[src/rtl/operand_stack_pkg.sv]
// Shared definitions for the WebAssembly operand stack: value type tags,
// trap codes and the named meanings of the pop count.
package operand_stack_pkg;

    // Value type tags carried alongside every stack entry.
    typedef enum logic [1:0] {
        TY_I32 = 2'd0,
        TY_I64 = 2'd1,
        TY_F32 = 2'd2,
        TY_F64 = 2'd3
    } val_type_e;

    // Trap codes; TRAP_NONE means the stack is operating normally.
    typedef enum logic [2:0] {
        TRAP_NONE            = 3'd0,
        TRAP_STACK_UNDERFLOW = 3'd1,
        TRAP_STACK_OVERFLOW  = 3'd2,
        TRAP_TYPE_MISMATCH   = 3'd3
    } trap_e;

    // Number of entries consumed by an operation class.
    localparam logic [1:0] POP_NONE   = 2'd0;  // push / no-op
    localparam logic [1:0] POP_UNARY  = 2'd1;  // unary op
    localparam logic [1:0] POP_BINARY = 2'd2;  // binary op
    localparam logic [1:0] POP_SELECT = 2'd3;  // select (cond + two values)

endpackage

[src/rtl/operand_stack_ram.sv]
// Operand stack storage: DEPTH x ENT_W register file.
// Ports:
//   clk_i             clock
//   we_i              write enable
//   waddr_i/wdata_i   write address / entry ({type, data})
//   raddrK_i          combinational read address K (K = 0..2)
//   rdataK_o          combinational read data K
// Contents are not reset; the stack pointer in the parent decides validity.
module operand_stack_ram #(
    parameter int unsigned DEPTH = 16,
    parameter int unsigned ENT_W = 66,
    parameter int unsigned AW    = $clog2(DEPTH)
) (
    input  logic             clk_i,
    input  logic             we_i,
    input  logic [AW-1:0]    waddr_i,
    input  logic [ENT_W-1:0] wdata_i,
    input  logic [AW-1:0]    raddr0_i,
    input  logic [AW-1:0]    raddr1_i,
    input  logic [AW-1:0]    raddr2_i,
    output logic [ENT_W-1:0] rdata0_o,
    output logic [ENT_W-1:0] rdata1_o,
    output logic [ENT_W-1:0] rdata2_o
);

    logic [ENT_W-1:0] mem_q [DEPTH];

    always_ff @(posedge clk_i) begin
        if (we_i) begin
            mem_q[waddr_i] <= wdata_i;
        end
    end

    assign rdata0_o = mem_q[raddr0_i];
    assign rdata1_o = mem_q[raddr1_i];
    assign rdata2_o = mem_q[raddr2_i];

endmodule

[src/rtl/operand_stack.sv]
// Typed WebAssembly operand stack. Each cycle pops 0..3 entries and then
// optionally pushes one, checking depth and operand types; any violation
// raises a sticky trap that freezes the stack until reset.
// Ports:
//   clk, reset (async, active-low)
//   clear                       flush all entries (ignored once trapped)
//   pop_n, push_en              entries popped, then optional push
//   push_data, push_type        entry pushed
//   check_en, check_type        require every popped entry to have check_type
//   check_sel                   select form: top must be i32, next two must match
//   top0..2 / top0..2_type      top three entries (0 when absent)
//   count, empty, full          occupancy
//   trap                        trap code, 0 = none
module operand_stack
    import operand_stack_pkg::*;
#(
    parameter int unsigned DEPTH  = 16,
    parameter int unsigned WIDTH  = 64,
    parameter int unsigned TYPE_W = 2
) (
    input  logic                   clk,
    input  logic                   reset,
    input  logic                   clear,
    input  logic [1:0]             pop_n,
    input  logic                   push_en,
    input  logic [WIDTH-1:0]       push_data,
    input  logic [TYPE_W-1:0]      push_type,
    input  logic                   check_en,
    input  logic [TYPE_W-1:0]      check_type,
    input  logic                   check_sel,
    output logic [WIDTH-1:0]       top0,
    output logic [TYPE_W-1:0]      top0_type,
    output logic [WIDTH-1:0]       top1,
    output logic [TYPE_W-1:0]      top1_type,
    output logic [WIDTH-1:0]       top2,
    output logic [TYPE_W-1:0]      top2_type,
    output logic [$clog2(DEPTH):0] count,
    output logic                   empty,
    output logic                   full,
    output logic [2:0]             trap
);

    localparam int unsigned AW = $clog2(DEPTH);
    localparam int unsigned CW = AW + 1;
    localparam int unsigned NW = CW + 1;   // headroom for count + 1
    localparam int unsigned EW = TYPE_W + WIDTH;

    logic [CW-1:0] count_q, count_d;
    trap_e         trap_q, trap_d;

    logic          we;
    logic [AW-1:0] waddr;
    logic [EW-1:0] rd0, rd1, rd2;
    logic [EW-1:0] ent0, ent1, ent2;
    logic [NW-1:0] next_cnt;
    logic          type_bad;

    operand_stack_ram #(
        .DEPTH (DEPTH),
        .ENT_W (EW),
        .AW    (AW)
    ) u_ram (
        .clk_i    (clk),
        .we_i     (we),
        .waddr_i  (waddr),
        .wdata_i  ({push_type, push_data}),
        .raddr0_i (AW'(count_q - CW'(1))),
        .raddr1_i (AW'(count_q - CW'(2))),
        .raddr2_i (AW'(count_q - CW'(3))),
        .rdata0_o (rd0),
        .rdata1_o (rd1),
        .rdata2_o (rd2)
    );

    // Read ports wrap around when fewer than three entries exist; mask those.
    assign ent0 = (count_q > CW'(0)) ? rd0 : '0;
    assign ent1 = (count_q > CW'(1)) ? rd1 : '0;
    assign ent2 = (count_q > CW'(2)) ? rd2 : '0;

    assign top0      = ent0[WIDTH-1:0];
    assign top0_type = ent0[EW-1 -: TYPE_W];
    assign top1      = ent1[WIDTH-1:0];
    assign top1_type = ent1[EW-1 -: TYPE_W];
    assign top2      = ent2[WIDTH-1:0];
    assign top2_type = ent2[EW-1 -: TYPE_W];

    assign count = count_q;
    assign empty = (count_q == '0);
    assign full  = (count_q == CW'(DEPTH));
    assign trap  = trap_q;

    // Pop-then-push: the pushed entry lands where the last popped one was.
    assign next_cnt = NW'(count_q) - NW'(pop_n) + NW'(push_en);
    assign waddr    = AW'(count_q - CW'(pop_n));

    always_comb begin
        type_bad = 1'b0;
        if (check_en) begin
            if (check_sel && (pop_n == POP_SELECT)) begin
                type_bad = (top0_type != TYPE_W'(TY_I32)) || (top1_type != top2_type);
            end else begin
                if ((pop_n >= POP_UNARY)  && (top0_type != check_type)) type_bad = 1'b1;
                if ((pop_n >= POP_BINARY) && (top1_type != check_type)) type_bad = 1'b1;
                if ((pop_n == POP_SELECT) && (top2_type != check_type)) type_bad = 1'b1;
            end
        end
    end

    always_comb begin
        count_d = count_q;
        trap_d  = trap_q;
        we      = 1'b0;
        if (trap_q == TRAP_NONE) begin
            if (clear) begin
                count_d = '0;
            end else if (CW'(pop_n) > count_q) begin
                trap_d = TRAP_STACK_UNDERFLOW;
            end else if (next_cnt > NW'(DEPTH)) begin
                trap_d = TRAP_STACK_OVERFLOW;
            end else if (type_bad) begin
                trap_d = TRAP_TYPE_MISMATCH;
            end else begin
                count_d = CW'(next_cnt);
                we      = push_en;
            end
        end
    end

    always_ff @(posedge clk or negedge reset) begin
        if (!reset) begin
            count_q <= '0;
            trap_q  <= TRAP_NONE;
        end else begin
            count_q <= count_d;
            trap_q  <= trap_d;
        end
    end

endmodule

[config.mk]
export PLATFORM = ihp-sg13g2
export DESIGN_NAME = operand_stack
export DESIGN_NICKNAME = d
export VERILOG_FILES = /design/src/rtl/operand_stack_pkg.sv /design/src/rtl/operand_stack_ram.sv /design/src/rtl/operand_stack.sv
export SDC_FILE = /design/constraint.sdc
export NUM_CORES = 2
export LEC_CHECK = 0
export BUFFER_PORTS_ARGS = -buffer_cell sg13g2_buf_2
export CAP_MARGIN = 40
export CELL_PAD_IN_SITES_DETAIL_PLACEMENT = 0
export CELL_PAD_IN_SITES_GLOBAL_PLACEMENT = 1
export CORE_MARGIN = 35
export CORE_UTILIZATION = 35
export DETAILED_ROUTE_END_ITERATION = 8
export HOLD_SLACK_MARGIN = 0.06
export PLACE_DENSITY = 0.55
export SYNTH_ARGS = -nofsm -noshare
export SYNTH_HDL_FRONTEND = slang
export SYNTH_SLANG_ARGS = --single-unit
[constraint.sdc]
create_clock -name clk -period 3.29 [get_ports clk]
set_clock_uncertainty 0.15 [all_clocks]
set_input_delay 0.658 -clock clk [delete_from_list [all_inputs] [get_ports clk]]
set_output_delay 0.658 -clock clk [all_outputs]
set_load 0.02 [all_outputs]
======== Yosys cells after proc, flatten, opt, wreduce, memory -nomap -nowiden ========
Memory sizes are Yosys's and may differ from the RTL's.
Cells that the tools add are included.
word-level totals
  register bits after elaboration ......... 8
  bits in writable memories ............... 1,056
  input port bits ......................... 76
  output and inout bits ................... 208
  logic and storage cells ................. 59
  memories ................................ 1
memory list
  memory       words  width  read ports  clocked after memory_dff  wr ports  line                     RTL
  u_ram.mem_q  16     66     3           0                         1         operand_stack_ram.sv:26  logic [ENT_W-1:0] mem_q [DEPTH];
cells by class
  add/subtract/negate cells ............... 6
  $lt $le $gt $ge ......................... 7
  equality and inequality tests ........... 9
  muxes and demuxes ....................... 22
  bitwise gates (word level) .............. 1
  reduce and logical (&&, ||, !) cells .... 11
operators with widths
  cell                                                            count
  2-to-1 mux 66 bit                                               3
  2-to-1 mux 5 bit                                                4
  2-to-1 mux 1 bit                                                12
  greater-than comparator 5 x 1 -> 1 bit (second input constant)  2
  2-to-1 mux 3 bit                                                3
  inequality test 2 bit                                           4
  subtractor 4 x 2 -> 4 bit (second input constant)               2
  adder 6 x 1 -> 6 bit                                            1
  greater-than comparator 6 x 5 -> 1 bit (second input constant)  1
  inequality test 2 bit (second input constant)                   3
  subtractor 5 x 2 -> 6 bit                                       1
  equality test 5 bit (second input constant)                     1
  greater-than comparator 2 x 5 -> 1 bit                          1
  greater-than comparator 5 x 2 -> 1 bit (second input constant)  1
  logical NOT 5 bit                                               1
  logical AND 1 bit                                               4
  AND reduction 4 bit                                             1
  subtractor 4 x 1 -> 4 bit (second input constant)               1
  subtractor 4 x 2 -> 4 bit                                       1
  logical NOT 3 bit                                               1
  AND reduction 3 bit                                             1
  nonzero test 3 bit                                              1
  equality test 2 bit (second input constant)                     1
  >= comparator 2 x 1 -> 1 bit (second input constant)            1
  4 further kinds                                                 4

======== Logic depth before layout (Yosys ltp) ========
An unclocked memory read counts as a cell.
  word-level depth ........................ 17
  mapped depth ............................ 20
  mapped depth without buffers ............ 10

======== By module ========
From an unflattened synthesis, not the netlist that was laid out.
unflattened totals
  cells, all modules ...................... 4,483
  area, all modules ....................... 120,363.1 um^2
by module, submodules not included
  module             instances  cells each  area each (um^2)  sequential area each (um^2)
  operand_stack_ram  1          4,083       116,411.5         51,732.2
  operand_stack      1          400         3,951.6           342.9

======== Worst setup path before layout ========
No wires, ideal clock.
  kind .................................... register -> output
  start point ............................. reg count_q[0] (netlist: count[0])
  end point ............................... out top0[29]
  arrival time ............................ 2.038 ns
  required time ........................... 2.482 ns
  setup slack ............................. 0.444 ns
  cell stages (with the launch flop) ...... 12
  buffers on the path ..................... 9
  path through ............................ dfrbpq_1 buf_8 buf_16 buf_8 buf_4 buf_2 buf_1 buf_1 buf_1 buf_1 mux4_1 a221oi_1
between the ends
  longest elaborated chain between the ends .. 3
  elaborated cells between the ends (all ways) .. 4
  those cells by class .................... add/sub: 1; order compare: 1; mux: 1; memory: 1
ends and longest elaborated chain
  item                       line                  RTL
  from (decl)                operand_stack.sv:48   logic [CW-1:0] count_q, count_d;
  from (signal assigned)     operand_stack.sv:134  count_q <= count_d;
  subtractor 4 x 1 -> 4 bit  operand_stack.sv:67   .raddr0_i (AW'(count_q - CW'(1))),
  memory read (16 x 66 bit)  n/a
  2-to-1 mux 66 bit *        operand_stack.sv:76   assign ent0 = (count_q > CW'(0)) ? rd0 : '0;
  to (decl)                  operand_stack.sv:31   output logic [WIDTH-1:0] top0,
Mark *: on every way between the ends. The rest lies on a longest branch, timed or not.

======== Worst setup path after layout ========
  start point ............................. reg count_q[0] (netlist: count[0])
  end point ............................... mem u_ram.mem_q[2][3]
between the ends
  longest elaborated chain between the ends .. 17
  elaborated cells between the ends (all ways) .. 36
  those cells by class .................... add/sub: 6; order compare: 5; eq/ne: 4; mux: 15; reduce/logical: 5; memory: 1
ends and longest elaborated chain
  item                                    line                     RTL
  subtractor 4 x 1 -> 4 bit               operand_stack.sv:67
  memory read (16 x 66 bit)               n/a
  2-to-1 mux 66 bit                       operand_stack.sv:76
  inequality test 2 bit                   operand_stack.sv:102     if ((pop_n >= POP_UNARY) && (top0_type != check_type)) type_bad = 1'b1;
  logical AND 1 bit                       operand_stack.sv:102
  2-to-1 mux 1 bit                        operand_stack.sv:102
  2-to-1 mux 1 bit                        operand_stack.sv:103     if ((pop_n >= POP_BINARY) && (top1_type != check_type)) type_bad = 1'b1;
  2-to-1 mux 1 bit                        operand_stack.sv:104     if ((pop_n == POP_SELECT) && (top2_type != check_type)) type_bad = 1'b1;
  2-to-1 mux 1 bit                        operand_stack.sv:99      if (check_sel && (pop_n == POP_SELECT)) begin
  2-to-1 mux 1 bit                        operand_stack.sv:98      if (check_en) begin
  2-to-1 mux 1 bit                        operand_stack.sv:120     end else if (type_bad) begin
  2-to-1 mux 1 bit                        operand_stack.sv:118     end else if (next_cnt > NW'(DEPTH)) begin
  2-to-1 mux 1 bit                        operand_stack.sv:116     end else if (CW'(pop_n) > count_q) begin
  2-to-1 mux 1 bit                        operand_stack.sv:114     if (clear) begin
  2-to-1 mux 1 bit                        operand_stack.sv:113     if (trap_q == TRAP_NONE) begin
  2-to-1 mux 1 bit                        operand_stack_ram.sv:29  if (we_i) begin
  2-to-1 mux 1 bit (implied by the code)  operand_stack_ram.sv:30  mem_q[waddr_i] <= wdata_i;
  to (decl)                               operand_stack_ram.sv:26
Parallel ways exist; a longest one is shown, timed or not.

==> impl_metrics.yaml <==
critical_path:
  worst-path-max-fanout: 8
  cp-end-kind: "flop"
  worstPathRequired_ps: 3460
  critPathArrivalTime_ps: 3290
  timing_worst_setup_path_type: "flop to flop"
  start_kind: "flop"
power:
  power_frac_seq_pct: 57.1
  comb_power_share_pct: 2.4
  p_per_area_nw_per_um2: 211.6
  ir_drop_uv: 6235
  p_total_mw: 31.33
  p_sw_mw: 4.959
  cellLeakagePower_nw: 13410
  swShare_pct: 15.83
  clkPwrFrac_pct: 40.4
  intPower_mw: 26.36
synth:
  synth_flop_cell: "dfrbpq_1"
  syn_area_sq_um: 122700
  ys_ff_latch: 1063
  yosysUniqueCellTypes: 39
  seq_area_frac_synth_pct: 42.43
  yosys_warnings: 1
  avgSynthCellArea_sq_um: 21.94
  netlist_instances: 5594
place:
  place_hpwl_mm: 259.1
  place.gp.congestion: 0.4933
  dpl_cell_area_sq_um: 136200
  io_buffers: 282
cells_and_area:
  syn_to_final_growth_pct: 20.62
  finish.utilization_pct: 42.69
  num-fill-cells: 20430
  fin_area_sq_um: 148000
  drive_above_1_share_pct: 15.82
  final_net_count: 7600
drt:
  via_per_inst: 6.589
  dr.pass1.iters: 5
  drc: 0
  wl_per_cell_um: 44.42
  wl_mm: 334.4
  antenna_left: 0
  vias: 49610
  drt_iter0_drc: 2541
sta:
  maxSlewHeadroom_pct: 78.15
  setup_viol: 0
  tns_ps: 0
  fmax_mhz: 320.6
  finalMaxSlewViolations: 0
  min_period_ps: 3119
  drv_fanout: 2
  rsz0062_at_grt: "true"
  final_hold_viol_count: 0
  worst_pin_slew_ps: 548.0
  period_share_pct: 94.81
clocking:
  cts-buffers-inserted: 182
  cts_sinks: 1063
  cts_max_level: 5
  clk_latency_ps: 440
  hold_buffers: 0
  cts_buffer_depth: 4
  cts_tree: "done"
  clk_pin_slew_ps: 30
  cts_root_buf: "buf_16"
status:
  status: "finished, violations left"
  violations: "fanout limit"
global_route:
  grt_pass1_vias: 52260
  grt.total_usage_pct: 9.543
  metal4_usage_pct: 0.1331
  busiest_layer: "Metal2"
  grt_antenna_before_repair: 7
  grt_max_degree: 17
  use_metal3_pct: 15.59
  gr-total-overflow: 0
  metal2_usage_pct: 23.10
  grt_pass1_wl_mm: 467.9
floorplanning:
  ios: 284
  die_x_um: 662.2
  die_height_um: 662.2
  core_region_area_sq_um: 346800
  initial_core_util_pct: 35.39
  tapCellCount: 0
  rows: 155
  dieArea_sq_um: 438400
job:
  cap_violations: 0
min_path:
  min_path_type: "flop to flop"
==> through the flow <==
stage / hold WS (ps) / cells / setup slack, ps
after floorplan: 156.6 / 6649 / 443.6
after global placement: 170.7 / 7290 / -154.2
after detailed placement: 170.6 / 7292 / -181.9
after CTS: 87.05 / 7505 / -36.81
after global routing: 82.57 / 7528 / -67.45
final: 175.5 / 7529 / 170.6
==> kinds of logic (layout without fill, tap and decap cells) <==
logic type	count (synthesis)	in the layout	share of synthesized area [%]
multiplexers	1914	1914	37.18
buffers and inverters	718	1597	6.125
AO/OA/AOI/OAI	824	824	6.792
flip-flops	1063	1063	42.43
other	2	1058	0.01183
AND/OR/NAND/NOR	1054	1054	7.236
XOR/XNOR	19	19	0.2247
==> worst paths after layout <==
| check | start | end | slack, ps | cells after the start |
|---|---|---|---|---|
| min in group asynchronous | reset | count[0] | 350 | 1 |
| worst max-delay path | count[0] | u_ram.mem_q[2][3] | 170 | 19 |
| worst min-delay path | u_ram.mem_q[10][23] | u_ram.mem_q[10][23] | 180 | 1 |
| worst max register to register | count[0] | u_ram.mem_q[2][3] | 170 | 19 |
| max in group asynchronous | reset | count[3] | 2620 | 1 |
| worst min register to register | u_ram.mem_q[10][23] | u_ram.mem_q[10][23] | 180 | 1 |
==> final cells by class <==
class / count / area, sq um / area share (%)
repair buffers: 1388 / 16430 / 11.10
flip-flops and latches: 1063 / 52080 / 35.18
tie cells: 1057 / 7671 / 5.182
inverters: 21 / 121.6 / 0.08212
multi-input cells: 3811 / 63230 / 42.71
clock buffers: 187 / 8482 / 5.730
clock inverters: 1 / 5.443 / 0.003677
diodes: 1 / 5.443 / 0.003677
==> layer usage <==
layer,up-vias,wire length [um],share of wire [%]
Metal5,-,18,0.0054
Metal4,6,5470,1.6
Metal3,788,149000,45
Metal2,23750,179900,54
Metal1,25070,-,-
==> what timing repair did <==
| action | 4_1_cts | 5_1_grt |
|---|---|---|
| setup endpoints to repair | 247 | 567 |
| resized for setup | 490 | 200 |
| pin swaps | 36 | 44 |
| setup buffers | 26 | 26 |
| gates cloned | 0 | 0 |
==> critical path: stages (launching register included) <==
cell and delay (ps):
dfrbpq_2 200, buf_8 90, buf_16 70, buf_1 160
buf_2 150, or2_1 100, o21ai_1 60, a221oi_1 170
a221oi_1 140, buf_1 110, o21ai_1 100, nand4_1 140
a221oi_1 230, o21ai_1 100, buf_4 100, buf_4 100
nor4_2 180, buf_4 260, buf_4 200, mux2_1 180
==> synth_stat cells (55+ instances only) <==
| cell type | number | area (sq um) |
|---|---|---|
| nand2_1 | 282 | 2047 |
| nand3_1 | 103 | 934.4 |
| dfrbpq_1 | 1063 | 52080 |
| a221oi_1 | 139 | 2018 |
| a21oi_1 | 295 | 2676 |
| buf_8 | 80 | 1887 |
| nor2b_1 | 55 | 499.0 |
| nor2_1 | 209 | 1517 |
| o21ai_1 | 337 | 3057 |
| and2_1 | 88 | 798.3 |
| mux2_1 | 1368 | 24820 |
| nand2b_1 | 238 | 2159 |
| mux4_1 | 546 | 20800 |
| buf_1 | 538 | 3905 |
==> power by group through the flow <==
stage	clock network (mW)	logic [mW]	registers, mW
5_1_grt	13.3	0.850	17.9
4_1_cts	12.8	0.744	17.9
3_5_place_dp	0	0.739	18.0
2_1_floorplan	0	0.547	18.0
6_report	12.7	0.755	17.9
3_3_place_gp	0	0.738	18.0
==> cells in the final DEF (no fill, tap or decap), types with 2 or more instances in the layout <==
cell,instances
and2_1,86
nor2b_2,3
buf_8,189
inv_1,20
nor2_2,7
a21oi_2,14
dfrbpq_2,4
nor4_2,8
buf_2,563
nor3_2,6
nand2_1,282
or2_1,6
nand3_1,103
xnor2_1,14
nand3b_1,2
mux4_1,546
a22oi_1,49
o21ai_1,337
and2_2,2
nor2_1,203
or4_1,5
nor3_1,40
buf_16,212
dfrbpq_1,1059
xor2_1,5
a21o_1,3
nor2b_1,54
nand4_1,5
buf_1,432
nand2b_1,238
buf_4,179
tiehi,1056
mux2_1,1367
a21oi_1,282
a221oi_1,139
==> flip-flops by register name (all words and copies together), names as in the netlist <==
register     count
trap             2
u_ram.mem_q   1056
count            5
Power figures use the tool's default switching activity.
